**config.mk**
```make
export PLATFORM = asap7
export DESIGN_NAME = reg_status_table
export DESIGN_NICKNAME = d
export VERILOG_FILES = /design/src/rtl/reg_status_table.sv
export SDC_FILE = /design/constraint.sdc
export NUM_CORES = 1
export LEC_CHECK = 0
export BUFFER_PORTS_ARGS = -buffer_cell BUFx4_ASAP7_75t_R
export CORE_ASPECT_RATIO = 1.5
export CORE_MARGIN = 1.5
export CORE_UTILIZATION = 60
export CORNER = TC
export DETAILED_ROUTE_END_ITERATION = 6
export PLACE_DENSITY_LB_ADDON = 0.2
export SYNTH_ARGS = -nofsm -noshare
export SYNTH_HDL_FRONTEND = slang
export SYNTH_SLANG_ARGS = --single-unit
```
**constraint.sdc**
```tcl
# times in ps, capacitances in fF
create_clock -name clk -period 1510 [get_ports clk]
set_input_delay 75.5 -clock clk [delete_from_list [all_inputs] [get_ports clk]]
set_output_delay 75.5 -clock clk [all_outputs]
set_load 10 [all_outputs]
```
**src/rtl/reg_status_table.sv**
```systemverilog
// Register status table: per-register pending bit + producer tag, CDB snoop
// that yields the one-hot register-file write enable, and source lookups for dispatch.

module reg_status_entry #(
  parameter int W_TAG = 6
) (
  input  logic             clk,
  input  logic             reset,
  input  logic             flush,
  input  logic             ren,
  input  logic [W_TAG-1:0] rtag,
  input  logic             cdb_valid,
  input  logic [W_TAG-1:0] cdb_tag,
  output logic             pend,
  output logic [W_TAG-1:0] tag,
  output logic             hit,
  output logic             pend_nxt
);
  assign hit = cdb_valid & pend & (tag == cdb_tag);

  // A rename beats a same-cycle completion: the entry now waits on the new tag.
  always_comb begin
    pend_nxt = pend;
    if (flush)    pend_nxt = 1'b0;
    else if (ren) pend_nxt = 1'b1;
    else if (hit) pend_nxt = 1'b0;
  end

  always_ff @(posedge clk or negedge reset) begin
    if (!reset) begin
      pend <= 1'b0;
      tag  <= '0;
    end else begin
      pend <= pend_nxt;
      if (ren && !flush) tag <= rtag;
    end
  end
endmodule

module reg_status_table #(
  parameter int W_ADDR = 5,
  parameter int W_TAG  = 6
) (
  input  logic                      clk,
  input  logic                      reset,
  input  logic                      flush,
  input  logic                      dispatch_wen,
  input  logic [W_ADDR-1:0]         dispatch_rdaddr,
  input  logic [W_TAG-1:0]          dispatch_rdtag,
  input  logic [W_ADDR-1:0]         dispatch_rsaddr,
  input  logic [W_ADDR-1:0]         dispatch_rtaddr,
  output logic                      dispatch_rspend,
  output logic [W_TAG-1:0]          dispatch_rstag,
  output logic                      dispatch_rsfwd,
  output logic                      dispatch_rtpend,
  output logic [W_TAG-1:0]          dispatch_rttag,
  output logic                      dispatch_rtfwd,
  input  logic                      cdb_valid,
  input  logic [W_TAG-1:0]          cdb_tag,
  output logic [(2**W_ADDR)-1:0]    rst_wen_onehot,
  output logic [W_ADDR:0]           busy_count
);
  localparam int N_ENTRY = 2**W_ADDR;

  logic [N_ENTRY-1:0]            pend;
  logic [N_ENTRY-1:0]            pend_nxt;
  logic [N_ENTRY-1:0]            hit;
  logic [N_ENTRY-1:0][W_TAG-1:0] tag;
  logic [W_ADDR:0]               busy_nxt;

  // r0 is architecturally constant, so it never becomes pending.
  assign pend[0]     = 1'b0;
  assign pend_nxt[0] = 1'b0;
  assign hit[0]      = 1'b0;
  assign tag[0]      = '0;

  for (genvar i = 1; i < N_ENTRY; i++) begin : g_ent
    reg_status_entry #(.W_TAG(W_TAG)) u_ent (
      .clk       (clk),
      .reset     (reset),
      .flush     (flush),
      .ren       (dispatch_wen && (dispatch_rdaddr == W_ADDR'(i))),
      .rtag      (dispatch_rdtag),
      .cdb_valid (cdb_valid),
      .cdb_tag   (cdb_tag),
      .pend      (pend[i]),
      .tag       (tag[i]),
      .hit       (hit[i]),
      .pend_nxt  (pend_nxt[i])
    );
  end

  assign rst_wen_onehot = hit;

  // Lookups see pre-update state; a result on the CDB now is forwarded instead.
  assign dispatch_rsfwd  = hit[dispatch_rsaddr];
  assign dispatch_rspend = pend[dispatch_rsaddr] & ~hit[dispatch_rsaddr];
  assign dispatch_rstag  = dispatch_rspend ? tag[dispatch_rsaddr] : '0;
  assign dispatch_rtfwd  = hit[dispatch_rtaddr];
  assign dispatch_rtpend = pend[dispatch_rtaddr] & ~hit[dispatch_rtaddr];
  assign dispatch_rttag  = dispatch_rtpend ? tag[dispatch_rtaddr] : '0;

  always_comb begin
    busy_nxt = '0;
    for (int i = 0; i < N_ENTRY; i++) busy_nxt = busy_nxt + (W_ADDR+1)'(pend_nxt[i]);
  end

  always_ff @(posedge clk or negedge reset) begin
    if (!reset) busy_count <= '0;
    else        busy_count <= busy_nxt;
  end

  a_onehot : assert property (@(posedge clk) disable iff (!reset) $onehot0(hit))
    else $error("reg_status_table: multiple CDB matches 0x%08h", hit);
endmodule

```
==> run metrics, run 1 <==
vias per cell=8.80; reg2reg start=g_ent[1].u_ent.tag[4]; CTS tree=done; Synth Area per Inst=0.126 sq um; DRC violations left=0; Hold WC Path Type=in -> async; I/O pin total=86; GRT Total Usage=16.1%; Final TNS setup=0 ps; # diodes=0; flop-to-flop setup slack=624 ps; setup violators final=0; worst-path maximum fanout=20; XOR/XNOR Fraction of Synth Area=10.1%; Post-CTS Setup Bufs=0; Max Root-Sink Buffers=3; largest net degree at the start of global routing=151; GP Congestion=0.673; M2 wire length=2200 um; Max Fclk=1.12 GHz; Yosys warning count=1; clk slew on worst S/H paths=17 ps; asr flop ratio synth=100%; P_leak=205 nW; CP Class=in -> reg; Post-layout nets=2,335; core area=451 sq um; compound-cell area share of the yosys netlist=22.3%; Hold Fails Final Rpt=0; #FFs+latches synth=222; effective utilization at floorplan=60.5%; largest area contributor in the netlist=DFFASRHQNx1; DIE AREA=594 sq um; sequential element share of the synthesized area=30.9%; Avg WL per Cell=3.33 um; period utilization=58.9%; Post-Syn Area=273 sq um; final non-filler cell total=2,479; routed wire length=8250 um; Synth Flop Type=DFFASRHQNx1; first-pass GRT wire length=11,600 um; Row Count=96; PD cells=1980 nW/um^2; status=finished clean; worst reg2reg path endpoint=busy_count[3]; Yosys top cell area share=30.9%; DRT antenna net count=0; CP arrival=953 ps; simple-gate share of the synthesized area=25.1%; clock latency on the worst-skew pair=87 ps; vias in the first global route=18,730; worst setup path endpoint=busy_count[3]; count leader, synth=NAND2x1; post-DP HPWL=5720 um; Worst slew margin=10.4%; R2R depth=23; Port Buffers=83; CP required=1574 ps; clock sink count=222; max-slew violations=0; largest cells by area after synthesis=DFFASRHQNx1, OA211x2, NAND2x1, BUFx2, AO21x1; Placed Cells=2,453; die width=20.4 um; RSZ-0062 raised after global routing=false; Post-synth top cells=NAND2x1, OA211x2, DFFASRHQNx1; M4 WL=1200 um; DR WL M3=4360 um; library cells used by synthesis=47; minimum clock period=890 ps; main combinational cell family by area after synthesis=simple AND/OR/NAND/NOR gates; Startpoint Class=primary input; Die Y=29.1 um; Layout Skew=8.35 ps; P&R area growth vs syn=4.95%; Iteration-0 DRC Markers=698; Synth Instances=2,162; Num CTS Buffers=14; Critical path origin=flush; share of cells above drive strength 1=30.0%; maxcap violations=0; DR vias=21,811; # H-tree levels=1; crit path capture type=register; grt ovf=0; Peak VDD IR=848 uV; Slew @ Worst Pin=287 ps; clock root cell=BUFx8; DRT Pass-1 Iters=7; area share of fa/ha/maj cells after synthesis=1.89%
-- layout make-up --
class | count | area [sq um]
tie cells | 224 | 9.80
flip-flops and latches | 222 | 84.2
inverters | 208 | 9.10
fillers | 2480 | 164
well taps | 192 | 5.60
clock buffers | 15 | 4.37
clock inverters | 9 | 0.875
repair buffers | 96 | 10.2
multi-input cells | 1513 | 162
-- cell usage in the layout (no fill, tap or decap), types with 4 or more instances in the layout --
master       synthesis  routed
AND4x1              14      14
OR2x2               19      19
AND3x1              63      63
AO21x1             162     162
INVx1              208     208
OA211x2            228     228
OA22x2               5       5
TIEHIx1              1     222
FAx1                24      24
OR4x1               10      10
BUFx3                8       9
BUFx4                0      80
AOI21x1              8       8
DFFASRHQNx1        222     222
OR5x1               18      18
OAI21x1              7       7
NAND2x1            276     276
XOR2x2              85      85
AND5x1              12      12
XNOR2x2             83      83
BUFx16f              0      12
AO32x1              27      27
OA31x2               6       6
XNOR2x1              4       4
OA21x2              78      78
AND2x2              51      51
OR3x1              151     151
AO221x1             13      13
NOR2x1             142     142
-- power breakdown --
group | total, mW | internal, mW | switching [mW]
clock | 0.134 | 0.0648 | 0.0692
combinational | 0.213 | 0.114 | 0.0990
sequential | 0.219 | 0.179 | 0.0403
total | 0.566 | 0.357 | 0.209
-- worst max-delay path, stage by stage --
cell and delay, ps:
BUFx4 35, INVx1 60, AND3x1 49, AND3x1 62, NAND2x1 36, NAND2x1 44, FAx1 61, INVx1 20
FAx1 41, INVx1 18, FAx1 55, INVx1 18, FAx1 41, INVx1 22, FAx1 43, INVx1 19
FAx1 43, INVx1 19, FAx1 19, INVx1 21, FAx1 31, FAx1 35, XNOR2x2 44, XNOR2x2 28
-- sequential cells by signal, summed over array words and instances (netlist names) --
register          cells
g_ent.u_ent.tag     186
busy_count            5
g_ent.u_ent.pend     31
-- what timing repair did --
item	4_1_cts	5_1_grt
endpoints found under the hold margin	12	0
hold buffers	1	0
endpoints found under the setup margin	0	0
resized for setup	0	0
-- kinds of logic after synthesis --
kind of cell             Yosys count
AND/OR/NAND/NOR                  763
flip-flops                       222
XOR/XNOR                         172
buffers and inverters            425
other                              2
adder cells (fa/ha/maj)           26
AO/OA/AOI/OAI                    552
-- per-stage QoR --
step / instance area (sq um) / setup slack, ps / hold slack, ps / util (%) / total power [mW]
after floorplan: 282 / 651 / 54.3 / - / 0.397
after global placement: 281 / 567 / 74.7 / 62.2 / 0.427
after detailed placement: 281 / 552 / 75.6 / 62.2 / 0.430
after CTS: 286 / 625 / 6.98 / 63.4 / 0.561
after global routing: 286 / 595 / 1.02 / 63.5 / 0.577
final: 286 / 620 / 2.40 / 63.5 / 0.566
-- worst min-delay path by stage --
stage / cells after the start / endpoint
floorplan: 0 / busy_count[0]
finish: 2 / g_ent[10].u_ent.tag[1]
global route: 2 / g_ent[10].u_ent.tag[1]
detailed placement: 2 / g_ent[24].u_ent.pend
CTS: 2 / g_ent[10].u_ent.tag[4]
global placement: 2 / g_ent[24].u_ent.pend
-- routing by layer --
metal  share of wire (%)  GRT usage (%)  up-vias
M1                     -              -     7281
M6                  0.17          0.179        0
M3                    53           35.8     2155
M7                     0              0        -
M5                   5.7           5.81        7
M2                    27           32.5    12067
M4                    15           3.88      301
Note: power is estimated with default switching activity, not from simulation.
==> inputs of run 2 (changes only) <==
Clock period 1510 ps to 860 ps, I/O delays scaled along.
==> run metrics, run 2 (same netlist as run 1, synthesis figures left out) <==
status=finished clean; worst reg2reg path endpoint=busy_count[3]; share of cells above drive strength 1=33.0% (+3.0 points); Slew @ Worst Pin=297 ps (+10.4 ps); Pwr Total=1.01 mW (+78%); Internal=641 uW (+79%); Die Y=29.1 um (unchanged); max reg flops=186 (unchanged); clock root cell=BUFx8; M2 wire length=2290 um (+3.9%); Critical path origin=g_ent[6].u_ent.tag[4]; worst-path maximum fanout=3 (-85%); routed wire length=8580 um (+4.0%); Iteration-0 DRC Markers=706 (+1.1%); Hold WC Path Type=in -> async; Worst path max stage delay=79 ps (+16 ps); share of total power in the clock network=22.7% (-1.0 points); minimum clock period=849 ps; clock latency on the worst-skew pair=87 ps (about the same); Placed Cells=2,546 (+3.8%); Sw Ratio=36.4% (-0.44 points); CP max-delay cell=DFFASRHQNx1; Crit path top cell by count=FAx1; delay-heaviest family, CP=adder cells; # diodes=0 (unchanged); largest net degree at the start of global routing=121 (-20%); Max Fclk=1.18 GHz; maxcap violations=0 (unchanged); core area=451 sq um (unchanged); CP arrival=916 ps (-37 ps); DRT Pass-1 Iters=4 (-3); Avg WL per Cell=3.33 um (about the same); flop-to-flop setup slack=11 ps (-612 ps); Final TNS setup=0 ps (unchanged); R2R depth=23 (unchanged); DRT antenna net count=0 (unchanged); Peak VDD IR=1660 uV (+96%); GRT Total Usage=16.8% (+0.67 points); GP Congestion=0.660 (-2.0%); first-pass GRT wire length=12,100 um (+4.0%); crit path capture type=register; largest reg by FF count=g_ent.u_ent.tag; grt ovf=0 (unchanged); worst hold margin=3.29 ps (+0.893 ps); period utilization=98.7%; Worst slew margin=7.10% (-3.3 points); P&R area growth vs syn=8.56%; vias in the first global route=19,346 (+3.3%); worst path cell trace=XOR2x2 -> AND5x1 -> AND4x2 -> INVx1 -> AO21x1 -> FAx1 -> INVx1 -> FAx1 -> INVx1 -> FAx1 -> INVx1 -> FAx1 -> INVx1 -> FAx1 -> INVx1 -> FAx1 -> INVx1 -> FAx1 -> INVx1 -> FAx1 -> FAx1 -> XNOR2x2 -> XNOR2x2; Comb power frac=38.9% (+1.3 points); post-DP HPWL=6240 um (+9.0%); # H-tree levels=1 (unchanged); Port Buffers=83 (unchanged); reg2reg start=g_ent[6].u_ent.tag[4]; RSZ-0062 raised after global routing=true; DRC violations left=0 (unchanged); I/O pin total=86 (unchanged); CTS tree=done; vias per cell=8.71 (-1.0%); biggest regs=g_ent.u_ent.tag: 186 flops, g_ent.u_ent.pend: 31 flops, busy_count: 5 flops; CP Class=reg -> reg; CP required=928 ps (-646 ps); PD cells=3400 nW/um^2 (+72%); commonest cells after routing, fill and taps aside=NAND2x1, OA211x2, DFFASRHQNx1, TIEHIx1, INVx1; DR WL M3=4520 um (+3.7%); Layout Skew=8.81 ps (+0.464 ps); Max Root-Sink Buffers=3 (unchanged); P_leak=221 nW (+7.8%); Row Count=96 (unchanged); clk slew on worst S/H paths=18 ps (about the same); Num CTS Buffers=14 (unchanged); Post-layout nets=2,439 (+4.5%); clock sink count=222 (unchanged); sequential share of power=38.4% (-0.3 points); DR vias=22,472 (+3.0%); max-slew violations=0 (unchanged); setup violators final=0 (unchanged); M4 WL=1190 um (-1.2%); post-layout util=65.7% (+2.2 points); crit path buf inv count=8 (-1); most common library cell in the layout ignoring fill and taps=NAND2x1; Startpoint Class=register; final non-filler cell total=2,580 (+4.1%); switching power=367 uW (+76%); effective utilization at floorplan=60.5% (unchanged); Hold Fails Final Rpt=0 (unchanged); die width=20.4 um (unchanged); DIE AREA=594 sq um (unchanged)
run 2: timing repair:
item / in CTS / in global routing
hold endpoints to repair: 84 / 0
setup endpoints to repair: 0 / 1
setup buffers: 0 / 8
hold buffers: 4 / 0
run 2: power groups by stage:
stage	combinational [mW]	clock [mW]	sequential, mW
finish	0.392	0.228	0.387
global route	0.402	0.236	0.388
CTS	0.383	0.227	0.386
detailed placement	0.381	0	0.391
global placement	0.377	0	0.391
floorplan	0.322	0	0.375
run 2: routing by layer:
layer  vias up  global-route usage, %  share of wire, %
M7           -                  0.139             0.093
M6           2                  0.337              0.28
M5          10                   6.90               6.4
M4         344                   3.38                14
M3        2384                   37.0                53
M2       12245                   33.8                27
M1        7487                      -                 -
run 2: area by class of cell:
type,count,area (sq um)
multi-input combinational,1513,162
fill,2518,155
sequential,222,84.2
timing repair buffer,200,20.3
tie,224,9.80
inverter,208,9.10
tap,192,5.60
clock buffer,18,4.69
clock inverter,3,0.248
run 2: through the flow:
| step | worst slack (ps) | area, sq um |
|---|---|---|
| 2_1_floorplan | 34.0 | 282 |
| 3_3_place_gp | -6.95 | 290 |
| 4_1_cts | 4.32 | 295 |
| 3_5_place_dp | -12.2 | 290 |
| 6_report | 11.1 | 296 |
| 5_1_grt | -11.9 | 296 |
run 2: tightest hold or removal path, stage by stage:
cell	delay, ps
BUFx2	13
BUFx2	16
BUFx2	17
BUFx6f	24
run 2: worst max path at each step:
stage / end / slack [ps] / cells after the start
6_report: busy_count[3] / 11 / 23
5_1_grt: busy_count[3] / -12 / 23
4_1_cts: busy_count[3] / 4 / 23
3_5_place_dp: busy_count[3] / -12 / 25
3_3_place_gp: busy_count[3] / -7 / 25
2_1_floorplan: busy_count[3] / 34 / 25
